This design was run with a modified .lib file in place of the original IHP SG13G2 PDK's. Gate delays, capacitances and power were changed (see the excerpt below), so these are not the results of the original IHP SG13G2. The PDK's .lef, .gds and wire RC files are unchanged.

--- src/rtl/debounce_pkg.sv ---
// ---------------------------------------------------------------------------
// debounce_pkg
//   Shared types and defaults for the switch debouncer.
//   db_state_t     : debounce FSM states (stable low, settling high,
//                    stable high, settling low).
//   DEFAULT_SETTLE : default settle window in sysclk cycles.
// ---------------------------------------------------------------------------
package debounce_pkg;

  typedef enum logic [1:0] {ZERO, WAIT1, ONE, WAIT0} db_state_t;

  localparam int DEFAULT_SETTLE = 16;

endpackage : debounce_pkg

--- src/rtl/sync_2ff.sv ---
// ---------------------------------------------------------------------------
// sync_2ff
//   Two-flop synchronizer for a single asynchronous level (switch or button
//   pin). q follows d two rising edges later.
//   Ports:
//     sysclk : destination clock
//     reset  : asynchronous, active-high reset (both flops load RST_VAL)
//     d      : asynchronous input
//     q      : synchronized output
// ---------------------------------------------------------------------------
module sync_2ff #(
  parameter logic RST_VAL = 1'b0
) (
  input  logic sysclk,
  input  logic reset,
  input  logic d,
  output logic q
);

  logic r_meta;
  logic r_sync;

  // NOTE: clocked state is always assigned with <= so every flop samples the
  // pre-edge value of its neighbours; blocking here would collapse the chain.
  always_ff @(posedge sysclk or posedge reset) begin
    if (reset) begin
      r_meta <= RST_VAL;
      r_sync <= RST_VAL;
    end else begin
      r_meta <= d;
      r_sync <= r_meta;
    end
  end

  assign q = r_sync;

endmodule : sync_2ff

--- src/rtl/sw_debouncer.sv ---
// ---------------------------------------------------------------------------
// sw_debouncer
//   Debounces one asynchronous mechanical switch into a clean synchronous
//   level with single-cycle edge ticks, and counts aborted settle attempts.
//   Ports:
//     sysclk     : system clock, all state changes on the rising edge
//     reset      : asynchronous, active-high reset
//     sw_in      : raw switch input, asynchronous to sysclk
//     clr_cnt    : synchronous clear of bounce_cnt (wins over a bounce event)
//     db_level   : debounced level
//     rise_tick  : one-cycle pulse in the first cycle of db_level=1
//     fall_tick  : one-cycle pulse in the first cycle of db_level=0
//     bounce_cnt : saturating count of aborted settle attempts
// ---------------------------------------------------------------------------
module sw_debouncer
  import debounce_pkg::*;
#(
  parameter int SETTLE_CYCLES = DEFAULT_SETTLE,  // legal 2..65535
  parameter int BCNT_W        = 8
) (
  input  logic              sysclk,
  input  logic              reset,
  input  logic              sw_in,
  input  logic              clr_cnt,
  output logic              db_level,
  output logic              rise_tick,
  output logic              fall_tick,
  output logic [BCNT_W-1:0] bounce_cnt
);

  localparam int                CNT_W    = $clog2(SETTLE_CYCLES);
  localparam logic [CNT_W-1:0]  CNT_LOAD = CNT_W'(SETTLE_CYCLES - 1);
  localparam logic [BCNT_W-1:0] BCNT_MAX = '1;

  logic              w_sw_sync;

  db_state_t         r_state;
  db_state_t         w_state_nxt;
  logic [CNT_W-1:0]  r_cnt;
  logic [CNT_W-1:0]  w_cnt_nxt;
  logic              r_level;
  logic              r_rise;
  logic              r_fall;
  logic              w_rise_nxt;
  logic              w_fall_nxt;
  logic              w_bounce;
  logic [BCNT_W-1:0] r_bcnt;

  sync_2ff #(
    .RST_VAL (1'b0)
  ) u_sync (
    .sysclk (sysclk),
    .reset  (reset),
    .d      (sw_in),
    .q      (w_sw_sync)
  );

  // -------------------------------------------------------------------------
  // Next-state logic. The entry sample loads SETTLE_CYCLES-1 and the level
  // flips on the sample that finds cnt at 0, so a change is accepted at the
  // (SETTLE_CYCLES+2)-th edge after sw_in was first sampled.
  // -------------------------------------------------------------------------
  always_comb begin
    // NOTE: every output of this block gets a default first, so no path
    // leaves a signal unassigned and no latch is inferred.
    w_state_nxt = r_state;
    w_cnt_nxt   = r_cnt;
    w_rise_nxt  = 1'b0;
    w_fall_nxt  = 1'b0;
    w_bounce    = 1'b0;

    unique case (r_state)
      ZERO: begin
        if (w_sw_sync) begin
          w_state_nxt = WAIT1;
          w_cnt_nxt   = CNT_LOAD;
        end
      end
      WAIT1: begin
        if (!w_sw_sync) begin
          w_state_nxt = ZERO;
          w_bounce    = 1'b1;
        end else if (r_cnt == '0) begin
          w_state_nxt = ONE;
          w_rise_nxt  = 1'b1;
        end else begin
          w_cnt_nxt   = r_cnt - CNT_W'(1);
        end
      end
      ONE: begin
        if (!w_sw_sync) begin
          w_state_nxt = WAIT0;
          w_cnt_nxt   = CNT_LOAD;
        end
      end
      WAIT0: begin
        if (w_sw_sync) begin
          w_state_nxt = ONE;
          w_bounce    = 1'b1;
        end else if (r_cnt == '0) begin
          w_state_nxt = ZERO;
          w_fall_nxt  = 1'b1;
        end else begin
          w_cnt_nxt   = r_cnt - CNT_W'(1);
        end
      end
      default: begin
        w_state_nxt = ZERO;
      end
    endcase
  end

  // State, settle counter and registered outputs. The debounced level is
  // derived from the next state so it changes in the same cycle as the tick.
  always_ff @(posedge sysclk or posedge reset) begin
    if (reset) begin
      r_state <= ZERO;
      r_cnt   <= '0;
      r_level <= 1'b0;
      r_rise  <= 1'b0;
      r_fall  <= 1'b0;
    end else begin
      r_state <= w_state_nxt;
      r_cnt   <= w_cnt_nxt;
      r_level <= (w_state_nxt == ONE) || (w_state_nxt == WAIT0);
      r_rise  <= w_rise_nxt;
      r_fall  <= w_fall_nxt;
    end
  end

  // Bounce event counter: clear has priority, then saturating increment.
  always_ff @(posedge sysclk or posedge reset) begin
    if (reset) begin
      r_bcnt <= '0;
    end else if (clr_cnt) begin
      r_bcnt <= '0;
    end else if (w_bounce && (r_bcnt != BCNT_MAX)) begin
      r_bcnt <= r_bcnt + BCNT_W'(1);
    end
  end

  assign db_level   = r_level;
  assign rise_tick  = r_rise;
  assign fall_tick  = r_fall;
  assign bounce_cnt = r_bcnt;

endmodule : sw_debouncer
--- config.mk ---
export PLATFORM = ihp-sg13g2
export DESIGN_NAME = sw_debouncer
export DESIGN_NICKNAME = d
export VERILOG_FILES = /design/src/rtl/debounce_pkg.sv /design/src/rtl/sync_2ff.sv /design/src/rtl/sw_debouncer.sv
export SDC_FILE = /design/constraint.sdc
export NUM_CORES = 1
export LEC_CHECK = 0
export ABC_CLOCK_PERIOD_IN_PS = 2050
export BUFFER_PORTS_ARGS = -buffer_cell sg13g2_buf_4
export CORE_AREA = 24 24 87 90
export DETAILED_ROUTE_END_ITERATION = 6
export DIE_AREA = 0 0 111 114
export HOLD_SLACK_MARGIN = 0.08
export LIB_FILES = /design/modified/sg13g2_stdcell_typ_1p20V_25C.lib
export PLACE_DENSITY = 0.62
export SYNTH_ARGS = -nofsm -noshare
export SYNTH_HDL_FRONTEND = slang
export SYNTH_SLANG_ARGS = --single-unit
--- constraint.sdc ---
create_clock -name sysclk -period 2.05 [get_ports sysclk]
set_clock_uncertainty 0.15 [all_clocks]
set_input_delay 0.1025 -clock sysclk [delete_from_list [all_inputs] [get_ports sysclk]]
set_output_delay 0.1025 -clock sysclk [all_outputs]
set_load 0.01 [all_outputs]
--- ihp-sg13g2_excerpts/config.mk ---
# Some lines of ihp-sg13g2/config.mk
# The design's config.mk overrides what is set with ?=.
export DONT_USE_CELLS += \
sg13g2_lgcp_1 \
sg13g2_sighold \
sg13g2_slgcp_1 \
sg13g2_dfrbp_2
export IO_PLACER_V ?= Metal2
export IO_PLACER_H ?= Metal3
export CORE_MARGIN ?= 17.5
export PLACE_DENSITY ?= 0.65
export MIN_ROUTING_LAYER    ?= Metal2
export MAX_ROUTING_LAYER    ?= Metal5
--- ihp-sg13g2_excerpts/tech.lef ---
# Some lines of ihp-sg13g2/lef/sg13g2_tech.lef
LAYER Metal2
  TYPE ROUTING ;
  DIRECTION VERTICAL ;
  PITCH 0.48 ;
  WIDTH 0.20 ;
END Metal2
LAYER Metal3
  TYPE ROUTING ;
  DIRECTION HORIZONTAL ;
  PITCH 0.42 ;
  WIDTH 0.20 ;
END Metal3
LAYER Metal4
  TYPE ROUTING ;
  DIRECTION VERTICAL ;
  PITCH 0.48 ;
  WIDTH 0.20 ;
END Metal4
LAYER Metal5
  TYPE ROUTING ;
  DIRECTION HORIZONTAL ;
  PITCH 0.42 ;
  WIDTH 0.20 ;
END Metal5
# Some lines of ihp-sg13g2/lef/sg13g2_stdcell.lef
SITE CoreSite
  CLASS CORE ;
  SIZE 0.48 BY 3.78 ;
END CoreSite
--- ihp-sg13g2_excerpts/setRC.tcl ---
# Some lines of ihp-sg13g2/setRC.tcl
# Resistance in kohm and capacitance in pF, per um of wire. Final timing uses extracted values instead.
set_layer_rc -layer Metal2 -resistance 2.53519E-03 -capacitance 1.69121E-04
set_layer_rc -layer Metal3 -resistance 1.54329E-03 -capacitance 1.82832E-04
set_layer_rc -layer Metal4 -resistance 6.31424E-04 -capacitance 1.66454E-04
set_layer_rc -layer Metal5 -resistance 6.84051E-04 -capacitance 8.57431E-05
set_wire_rc -signal -resistance 2.07259E-03 -capacitance 1.73072E-04
set_wire_rc -clock -resistance 2.48603E-03 -capacitance 1.44812E-04
--- ihp-sg13g2_excerpts/modified/cells.lib ---
/* modified .lib (not the original values) */
/* An excerpt, not the whole library; the values are the modified ones that the flow read. Cells:
   for some kinds of gate, the type with the most instances after synthesis. Some cells of the worst
   setup path after synthesis are included. Delay tables are given for some arcs of that path, cut
   to the rows and columns near its slews and loads. The other tables are samples, cut to their
   first index points. Everything else is left out. */
/* /design/modified/sg13g2_stdcell_typ_1p20V_25C.lib (modified) */
library (sg13g2_stdcell_typ_1p20V_25C) {
  delay_model : table_lookup;
  capacitive_load_unit (1,pf);
  leakage_power_unit : "1pW";
  time_unit : "1ns";
  voltage_unit : "1V";
  input_threshold_pct_fall : 50;
  input_threshold_pct_rise : 50;
  nom_voltage : 1.2;
  output_threshold_pct_fall : 50;
  output_threshold_pct_rise : 50;
  slew_lower_threshold_pct_fall : 20;
  slew_lower_threshold_pct_rise : 20;
  slew_upper_threshold_pct_fall : 80;
  slew_upper_threshold_pct_rise : 80;
  power_lut_template (POWER_7x7ds1) {
    variable_1 : input_transition_time;
    variable_2 : total_output_net_capacitance;
  }
  lu_table_template (TIMING_DELAY_7x7ds1) {
    variable_1 : input_net_transition;
    variable_2 : total_output_net_capacitance;
  }
  power_lut_template (passive_POWER_7x1ds1) {
    variable_1 : input_transition_time;
  }
  cell (sg13g2_a21oi_1) {
    area : 9.072;
    cell_leakage_power : 51.5147;
    pin (Y) {
      direction : "output";
      function : "!((A1*A2)+B1)";
      max_capacitance : 0.3;
      timing () {
        related_pin : "A1";
        timing_sense : negative_unate;
        timing_type : combinational;
        cell_rise (TIMING_DELAY_7x7ds1) {
          index_1 ("0.0186, 0.0966");
          index_2 ("0.001, 0.0234, 0.039");
          values ( \
            "0.050663, 0.192999, 0.290235", \
            "0.0784596, 0.228055, 0.325749" \
          );
        }
      }
      internal_power () {
        related_pin : "B1";
        rise_power (POWER_7x7ds1) {
          index_1 ("0.0186, 0.0966");
          index_2 ("0.001, 0.0234");
          values ( \
            "0.00222683, 0.00267113", \
            "0.0021678, 0.00242401" \
          );
        }
      }
    }
    pin (A1) {
      direction : "input";
      capacitance : 0.00310434;
    }
    pin (A2) {
      direction : "input";
      capacitance : 0.00314097;
    }
    pin (B1) {
      direction : "input";
      capacitance : 0.00296464;
    }
  }
  cell (sg13g2_and4_1) {
    area : 14.5152;
    cell_leakage_power : 66.84;
    pin (X) {
      direction : "output";
      function : "(A*B*C*D)";
      max_capacitance : 0.3;
      timing () {
        related_pin : "D";
        timing_sense : positive_unate;
        timing_type : combinational;
        cell_rise (TIMING_DELAY_7x7ds1) {
          index_1 ("0.0966, 0.174");
          index_2 ("0.001, 0.0234");
          values ( \
            "0.19779, 0.296001", \
            "0.222013, 0.321458" \
          );
        }
      }
    }
    pin (A) {
      direction : "input";
      capacitance : 0.00253565;
    }
    pin (B) {
      direction : "input";
      capacitance : 0.0026705;
    }
    pin (C) {
      direction : "input";
      capacitance : 0.00266557;
    }
    pin (D) {
      direction : "input";
      capacitance : 0.00267409;
    }
  }
  cell (sg13g2_buf_1) {
    area : 7.2576;
    cell_leakage_power : 44.1268;
    pin (X) {
      direction : "output";
      function : "A";
      max_capacitance : 0.3;
      timing () {
        related_pin : "A";
        timing_sense : positive_unate;
        timing_type : combinational;
        cell_rise (TIMING_DELAY_7x7ds1) {
          index_1 ("0.0186, 0.0966, 0.174");
          index_2 ("0.001, 0.0234");
          values ( \
            "0.0472159, 0.109549", \
            "0.0788256, 0.141767", \
            "0.0985986, 0.16224" \
          );
        }
      }
    }
    pin (A) {
      direction : "input";
      capacitance : 0.00255763;
    }
  }
  cell (sg13g2_dfrbpq_1) {
    area : 48.9888;
    cell_leakage_power : 408.413;
    pin (Q) {
      direction : "output";
      function : "IQ";
      max_capacitance : 0.3;
      timing () {
        related_pin : "CLK";
        timing_sense : non_unate;
        timing_type : rising_edge;
        cell_rise (TIMING_DELAY_7x7ds1) {
          index_1 ("0.0186, 0.0966, 0.174");
          index_2 ("0.0234, 0.039, 0.0648");
          values ( \
            "0.303532, 0.362875, 0.461337", \
            "0.355792, 0.415294, 0.513265", \
            "0.390793, 0.450279, 0.548236" \
          );
        }
      }
    }
    pin (CLK) {
      direction : "input";
      capacitance : 0.00379446;
      internal_power () {
        rise_power (passive_POWER_7x1ds1) {
          index_1 ("0.0186, 0.0966, 0.174");
          values ( \
            "0.0143608, 0.0138587, 0.013893" \
          );
        }
      }
    }
    pin (D) {
      direction : "input";
      capacitance : 0.00194488;
    }
    pin (RESET_B) {
      direction : "input";
      capacitance : 0.00696872;
    }
    ff (IQ,IQN) {
      clear : "RESET_B'";
      clocked_on : "CLK";
      next_state : "D";
    }
  }
  cell (sg13g2_inv_1) {
    area : 5.4432;
    cell_leakage_power : 40.322;
    pin (Y) {
      direction : "output";
      function : "!(A)";
      max_capacitance : 0.3;
      timing () {
        related_pin : "A";
        timing_sense : negative_unate;
        timing_type : combinational;
        cell_rise (TIMING_DELAY_7x7ds1) {
          index_1 ("0.0186, 0.0966");
          index_2 ("0.001, 0.0234, 0.039");
          values ( \
            "0.0160405, 0.0662196, 0.0999469", \
            "0.0310701, 0.0993556, 0.134427" \
          );
        }
      }
    }
    pin (A) {
      direction : "input";
      capacitance : 0.00312552;
    }
  }
  cell (sg13g2_mux2_1) {
    area : 18.144;
    cell_leakage_power : 197.071;
    pin (X) {
      direction : "output";
      function : "(!S*A0)+(S*A1)";
      max_capacitance : 0.3;
      timing () {
        related_pin : "A0";
        timing_sense : positive_unate;
        timing_type : combinational;
        cell_rise (TIMING_DELAY_7x7ds1) {
          index_1 ("0.0186, 0.0966, 0.174");
          index_2 ("0.001, 0.0234, 0.039");
          values ( \
            "0.0824283, 0.156109, 0.202423", \
            "0.119481, 0.193509, 0.239924", \
            "0.144695, 0.219655, 0.266219" \
          );
        }
      }
    }
    pin (A0) {
      direction : "input";
      capacitance : 0.00311422;
    }
    pin (A1) {
      direction : "input";
      capacitance : 0.00323076;
    }
    pin (S) {
      direction : "input";
      capacitance : 0.00565635;
    }
  }
  cell (sg13g2_nand2_1) {
    area : 7.2576;
    cell_leakage_power : 46.31;
    pin (Y) {
      direction : "output";
      function : "!(A*B)";
      max_capacitance : 0.3;
      timing () {
        related_pin : "A";
        timing_sense : negative_unate;
        timing_type : combinational;
        cell_rise (TIMING_DELAY_7x7ds1) {
          index_1 ("0.0186, 0.0966, 0.174");
          index_2 ("0.001, 0.0234");
          values ( \
            "0.0220365, 0.0842545", \
            "0.0423944, 0.125628", \
            "0.0525539, 0.158409" \
          );
        }
      }
    }
    pin (A) {
      direction : "input";
      capacitance : 0.00343426;
    }
    pin (B) {
      direction : "input";
      capacitance : 0.00354396;
    }
  }
  cell (sg13g2_nor3_2) {
    area : 16.3296;
    cell_leakage_power : 150.425;
    pin (Y) {
      direction : "output";
      function : "!(A+B+C)";
      max_capacitance : 0.6;
      timing () {
        related_pin : "A";
        timing_sense : negative_unate;
        timing_type : combinational;
        cell_rise (TIMING_DELAY_7x7ds1) {
          index_1 ("0.174, 0.3294");
          index_2 ("0.001, 0.0468, 0.078");
          values ( \
            "0.116362, 0.343024, 0.489149", \
            "0.136245, 0.384571, 0.533075" \
          );
        }
      }
      timing () {
        related_pin : "C";
        timing_sense : negative_unate;
        timing_type : combinational;
        cell_fall (TIMING_DELAY_7x7ds1) {
          index_1 ("0.0186, 0.0966");
          index_2 ("0.001, 0.0468, 0.078");
          values ( \
            "0.0232307, 0.0795411, 0.116189", \
            "0.0459939, 0.128749, 0.168414" \
          );
        }
      }
      internal_power () {
        related_pin : "C";
        rise_power (POWER_7x7ds1) {
          index_1 ("0.0186, 0.0966, 0.174");
          index_2 ("0.001, 0.0468");
          values ( \
            "0.00608477, 0.00689968", \
            "0.00589878, 0.00642767", \
            "0.00618148, 0.00623401" \
          );
        }
      }
    }
    pin (A) {
      direction : "input";
      capacitance : 0.00806357;
    }
    pin (B) {
      direction : "input";
      capacitance : 0.00805252;
    }
    pin (C) {
      direction : "input";
      capacitance : 0.00780059;
    }
  }
  cell (sg13g2_o21ai_1) {
    area : 9.072;
    cell_leakage_power : 64.5864;
    pin (Y) {
      direction : "output";
      function : "!((A1+A2)*B1)";
      max_capacitance : 0.3;
      timing () {
        related_pin : "A1";
        timing_sense : negative_unate;
        timing_type : combinational;
        cell_rise (TIMING_DELAY_7x7ds1) {
          index_1 ("0.0186, 0.0966");
          index_2 ("0.001, 0.0234, 0.039");
          values ( \
            "0.0554784, 0.18561, 0.274717", \
            "0.0791391, 0.212507, 0.301848" \
          );
        }
      }
    }
    pin (A1) {
      direction : "input";
      capacitance : 0.00374242;
    }
    pin (A2) {
      direction : "input";
      capacitance : 0.00370807;
    }
    pin (B1) {
      direction : "input";
      capacitance : 0.00356269;
    }
  }
  cell (sg13g2_or2_1) {
    area : 9.072;
    cell_leakage_power : 93.0649;
    pin (X) {
      direction : "output";
      function : "(A+B)";
      max_capacitance : 0.3;
      timing () {
        related_pin : "A";
        timing_sense : positive_unate;
        timing_type : combinational;
        cell_rise (TIMING_DELAY_7x7ds1) {
          index_1 ("0.0186, 0.0966");
          index_2 ("0.001, 0.0234, 0.039");
          values ( \
            "0.0496027, 0.10766, 0.145881", \
            "0.0823068, 0.140825, 0.179092" \
          );
        }
      }
    }
    pin (A) {
      direction : "input";
      capacitance : 0.0029625;
    }
    pin (B) {
      direction : "input";
      capacitance : 0.00275654;
    }
  }
  cell (sg13g2_xnor2_1) {
    area : 14.5152;
    cell_leakage_power : 97.3835;
    pin (Y) {
      direction : "output";
      function : "!(A^B)";
      max_capacitance : 0.3;
    }
    pin (A) {
      direction : "input";
      capacitance : 0.00573423;
    }
    pin (B) {
      direction : "input";
      capacitance : 0.00519008;
    }
  }
  cell (sg13g2_xor2_1) {
    area : 14.5152;
    pin (X) {
      direction : "output";
      function : "(A^B)";
      max_capacitance : 0.3;
      timing () {
        related_pin : "B";
        timing_sense : non_unate;
        timing_type : combinational;
        cell_fall (TIMING_DELAY_7x7ds1) {
          index_1 ("0.0966, 0.174, 0.3294");
          index_2 ("0.0234, 0.039, 0.0648");
          values ( \
            "0.255389, 0.349164, 0.502263", \
            "0.30916, 0.408098, 0.563219", \
            "0.393998, 0.509239, 0.677578" \
          );
        }
      }
    }
    pin (A) {
      direction : "input";
      capacitance : 0.00586018;
    }
    pin (B) {
      direction : "input";
      capacitance : 0.00523832;
    }
  }
}
# results with the modified .lib
After elaboration in Yosys (flattened, before gate mapping)
Index checks and enable logic that the tools add are counted.
{"block": "totals", "reg_bits": 19, "output_inout_bits": 11, "input_bits": 4, "word_cells": 49}
{"block": "op_classes", "eq_ne": 10, "muxes": 23, "reduce_logical": 6, "addsub": 2}
{"cell": "4-bit 2-to-1 mux", "n": 5}
{"cell": "8-bit 2-to-1 mux", "n": 2}
{"cell": "4-bit one-hot mux with 4 select lines", "n": 1}
{"cell": "2-bit 2-to-1 mux", "n": 6}
{"cell": "8-bit by 1-bit adder with 8-bit output, second input constant", "n": 1}
{"cell": "2-bit == test, second input constant", "n": 4}
{"cell": "8-bit != test, second input constant", "n": 1}
{"cell": "2-bit one-hot mux with 4 select lines", "n": 1}
{"cell": "1-bit 2-to-1 mux", "n": 7}
{"cell": "4-bit logical NOT", "n": 1}
{"cell": "2-bit by 1-bit != test with 1-bit output, second input constant", "n": 2}
{"cell": "2-bit != test, second input constant", "n": 2}
{"cell": "4-bit AND reduction", "n": 1}
{"cell": "4-bit by 1-bit subtractor with 4-bit output, second input constant", "n": 1}
{"cell": "2-bit by 1-bit == test with 1-bit output, second input constant", "n": 1}
{"cell": "2-bit logical NOT", "n": 1}
{"cell": "1-bit one-hot mux with 2 select lines", "n": 1}
{"cell": "2-bit nonzero test", "n": 1}
{"cell": "1-bit logical AND", "n": 1}
{"cell": "1-bit logical OR", "n": 1}

Logic depth before layout (Yosys ltp)
{"block": "logic_depth", "word_depth": 6, "mapped_depth": 4, "ltp_nobuf": 4}

Cells and area by module
From an unflattened synthesis, not the netlist that was laid out.
{"block": "unflattened", "hier_cells": 83, "area_unflattened_um2": 1496.9}
{"mod": "sw_debouncer", "area_each_um2": 1391.6, "n_inst": 1, "cells_per_inst": 80}
{"mod": "sync_2ff", "area_each_um2": 105.2, "n_inst": 1, "cells_per_inst": 3}

Worst setup path after synthesis
No wires, ideal clock.
{"block": "synth_path", "kind": "register to register", "startpoint": "register db_level (netlist name)", "endpoint": "register r_bcnt[6], in the netlist bounce_cnt[6]", "t_arrival_ns": 1.185, "synth_period_minus_slack_ns": 1.513, "slack_ns": 0.537, "stages_incl_launch_ff": 5, "path_cell_list": "dfrbpq_1 > xor2_1 > nor3_2 > and4_1 > nor3_2"}
{"element": "to (signal assigned)", "line": "sw_debouncer.sv:138", "text": "r_bcnt <= r_bcnt + BCNT_W'(1);"}
{"element": "to (decl)", "line": "sw_debouncer.sv:47", "text": "logic [BCNT_W-1:0] r_bcnt;"}

Cells and area after synthesis, for the excerpt's cell types
{"cell": "dfrbpq_1", "n": 18, "area_um2": 881.8}
{"cell": "a21oi_1", "n": 7, "area_um2": 63.5}
{"cell": "o21ai_1", "n": 6, "area_um2": 54.4}
{"cell": "nand2_1", "n": 6, "area_um2": 43.5}
{"cell": "inv_1", "n": 6, "area_um2": 32.7}
{"cell": "nor3_2", "n": 5, "area_um2": 81.6}
{"cell": "mux2_1", "n": 3, "area_um2": 54.4}
{"cell": "and4_1", "n": 2, "area_um2": 29.0}
{"cell": "xnor2_1", "n": 1, "area_um2": 14.5}
{"cell": "xor2_1", "n": 1, "area_um2": 14.5}
{"cell": "or2_1", "n": 1, "area_um2": 9.1}
{"cell": "buf_1", "n": 1, "area_um2": 7.3}
{"cell": "types not in the excerpt (11)", "n": 25, "area_um2": 237.7}
{"cell": "all cells", "n": 82, "area_um2": 1524.1}

Worst setup path after synthesis, arc by arc
No wires, ideal clock.
{"block": "synth_path_start", "kind": "register to register", "launch_clk_at_ns": 0.0000}
{"cell": "dfrbpq_1", "arc": "CLK to Q", "edges": "rise to rise", "in_slew_ns": 0.0000, "load_cap_pF": 0.0314, "arc_delay_ns": 0.3216}
{"cell": "xor2_1", "arc": "B to X", "edges": "rise to fall", "in_slew_ns": 0.1853, "load_cap_pF": 0.0296, "arc_delay_ns": 0.3554}
{"cell": "nor3_2", "arc": "A to Y", "edges": "fall to rise", "in_slew_ns": 0.2967, "load_cap_pF": 0.0166, "arc_delay_ns": 0.2148}
{"cell": "and4_1", "arc": "D to X", "edges": "rise to rise", "in_slew_ns": 0.1705, "load_cap_pF": 0.0080, "arc_delay_ns": 0.2522}
{"cell": "nor3_2", "arc": "C to Y", "edges": "rise to fall", "in_slew_ns": 0.0731, "load_cap_pF": 0.0020, "arc_delay_ns": 0.0407}
{"block": "synth_capture", "t_arrival_ns": 1.1846, "t_required_ns": 1.7212, "slack_ns": 0.5366}

# results with the modified .lib
==> impl_metrics.env <==
export IMPL_powerDensity_nw_per_um2=490.0
export IMPL_antenna_cells=0
export IMPL_drt_iter0_drc=77
export IMPL_ios=15
export IMPL_worst_slew_pin_slew_ns=0.4541
export IMPL_avgSynthCellArea_sq_um=18.59
export IMPL_synth_top_cells_by_area="dfrbpq_1 (58%), nor3_2 (5.4%), a21oi_1 (4.2%)"
export IMPL_grt_pass1_wl_microns=4212
export IMPL_ys_ff_latch=18
export IMPL_worstSetupPathType="reg -> reg"
export IMPL_area_growth_pct=21.79
export IMPL_netlist_top_cell_by_area="dfrbpq_1"
export IMPL_drt_total_wl_microns=2510
export IMPL_yosysTopAreaCellShare_pct=57.86
export IMPL_hold_class="in -> async"
export IMPL_cp_start_kind="flip-flop"
export IMPL_crit_path_end_kind="flip-flop"
export IMPL_clk_pin_slew_worst_paths_ns=0.06
export IMPL_start_util_pct=40.08
export IMPL_vias=648
export IMPL_finalNetCount=112
export IMPL_insertion_delay_ns=0.20
export IMPL_grt_pass1_vias=695
export IMPL_yosysSeqAreaShare_pct=57.86
export IMPL_cap_violations=0
export IMPL_cts_tree="built"
export IMPL_placed_area_sq_um=1749
export IMPL_rows=16
export IMPL_synthCells=82
export IMPL_finalSetupTns_ns=0
export IMPL_route_detailed_drc=0
export IMPL_clock_sink_count=18
export IMPL_vdd_drop_max_mv=2.198
export IMPL_ys_warn_count=1
export IMPL_min_period_over_period_pct=78.58
export IMPL_cp_max_fo=6
export IMPL_die_width_microns=111
export IMPL_timing_fmax_mhz=620.8
export IMPL_ant_nets=0
export IMPL_cts_buffer_depth=2
export IMPL_firstDrtPassIters=4
export IMPL_synth_nets=86
export IMPL_globalRouteTotalUtil_pct=3.172
export IMPL_clockRootBuffer="buf_2"
export IMPL_final_area_sq_um=1856
export IMPL_synth_cell_types=23
export IMPL_p_total_mw=0.9095
export IMPL_period_needed_ns=1.611
export IMPL_finalWeightedCongestion=0.4947
export IMPL_arrival_ns=1.51
export IMPL_coreArea_sq_um=3803
export IMPL_hold_viol=0
export IMPL_io_buffers=14
export IMPL_wl_per_cell_microns=23.24
export IMPL_numCtsBuffers=5
export IMPL_routed_via_density=6.000
export IMPL_outcome="completed"
export IMPL_overflow=0
export IMPL_cts_resized_gates=0
export IMPL_leakage_nw=89.29
export IMPL_antenna_found_initial=0
export IMPL_nWellTaps=0
export IMPL_dp_hpwl_microns=1956
export IMPL_crit_required_ns=1.95
export IMPL_h_tree_depth=2
export IMPL_rsz0062_at_grt="no"
export IMPL_max_slew_margin_rel_pct=81.89
export IMPL_syn_area_sq_um=1524
export IMPL_die_area_sq_um=12650
export IMPL_die_h_microns=114
export IMPL_slew_violations=0
export IMPL_setup_viol_count_final=0
export IMPL_grt_start_max_net_pins=9
export IMPL_drv_fanout=0
export IMPL_drive_gt1_share_pct=25.00
cells in the mapped netlist (all sizes together):
library cell	number
o21ai	6
or2	1
and4	2
xnor2	1
nor2b	2
nand3	3
a21oi	7
dfrbpq	18
and3	2
xor2	1
nand4	3
buf	1
and2	1
nand3b	1
mux2	3
nor4	1
inv	6
nor3	10
nor2	6
nand2	6
nand2b	1
cell usage in the layout (no fill, tap or decap), drive strengths merged:
cell type and instances:
dlygate4sd3 2, mux2 3, dfrbpq 18, xor2 1
nand3 3, nor2 6, nand2 6, o21ai 6
a21oi 7, nor3 10, buf 25, inv 6
nand4 3, xnor2 1, nand2b 1, and2 1
and3 2, nor2b 2, and4 2, nand3b 1
or2 1, nor4 1
layout make-up:
type,count,area [sq um]
Clock buffer,7,74.39
Fill cell,219,1947
Inverter,6,32.66
Sequential cell,18,881.8
Timing Repair Buffer,20,264.9
Multi-Input combinational cell,57,602.4
cell families after synthesis:
group	count (synthesis)	share of synthesized area [%]
DFF	18	57.86
xor gates and xnor gates	2	1.905
AOI/OAI and AO/OA	13	7.738
and+or+nand+nor	39	26.31
buffers and inverters	7	2.619
muxes	3	3.571
worst max-delay path, stage by stage, from the launching register on:
cell      delay (ns)
dfrbpq_1        0.36
xor2_1          0.39
nor3_2          0.25
and4_1          0.27
nor3_2          0.04
power breakdown:
part	total, mW	switching, mW	internal (mW)
clock network	0.188	0.0926	0.0953
logic	0.0531	0.0274	0.0257
registers	0.668	0.0233	0.645
metal layers:
layer	track usage, %	wire length (microns)	vias to the layer above	part of all wire [%]
Metal3	4.888	1176	9	47
Metal2	8.253	1286	284	51
Metal1	-	-	355	-
Metal4	0	46	0	1.8
Metal5	0	0	-	0
flip-flops by register name (all words and copies together) (netlist names):
register       flops
rise_tick          1
bounce_cnt         8
fall_tick          1
db_level           1
r_cnt              4
u_sync.q           1
u_sync.r_meta      1
r_state            1
worst paths after layout:
path,cells after the start,start,slack [ns],endpoint
worst max-delay path,4,db_level$_DFF_PP0_,0.44,bounce_cnt[6]$_DFFE_PP0P_
worst min-delay path,2,reset,0.08,bounce_cnt[0]$_DFFE_PP0P_
worst max register to register,4,db_level$_DFF_PP0_,0.44,bounce_cnt[6]$_DFFE_PP0P_
worst min register to register,0,u_sync.r_meta$_DFF_PP0_,0.14,u_sync.q$_DFF_PP0_
max in group asynchronous,3,reset,1.32,bounce_cnt[4]$_DFFE_PP0P_
min in group sysclk,0,u_sync.r_meta$_DFF_PP0_,0.14,u_sync.q$_DFF_PP0_
stage by stage:
| step | hold WS (ns) | worst slack (ns) | instances | util, % |
|---|---|---|---|---|
| floorplan | -0.003345 | 0.5366 | 82 | - |
| global placement | 0.05644 | 0.5027 | 99 | 45.99 |
| detailed placement | 0.05681 | 0.4658 | 99 | 45.99 |
| CTS | 0.08342 | 0.4376 | 108 | 48.81 |
| global route | 0.09360 | 0.2976 | 108 | 48.81 |
| finish | 0.07767 | 0.4391 | 108 | 48.81 |
repair_timing:
action | CTS | global route
hold buffers | 2 | 0
setup buffers | 0 | 0
endpoints found under the hold margin | 5 | 0
Note: power is estimated with default switching activity, not from simulation.
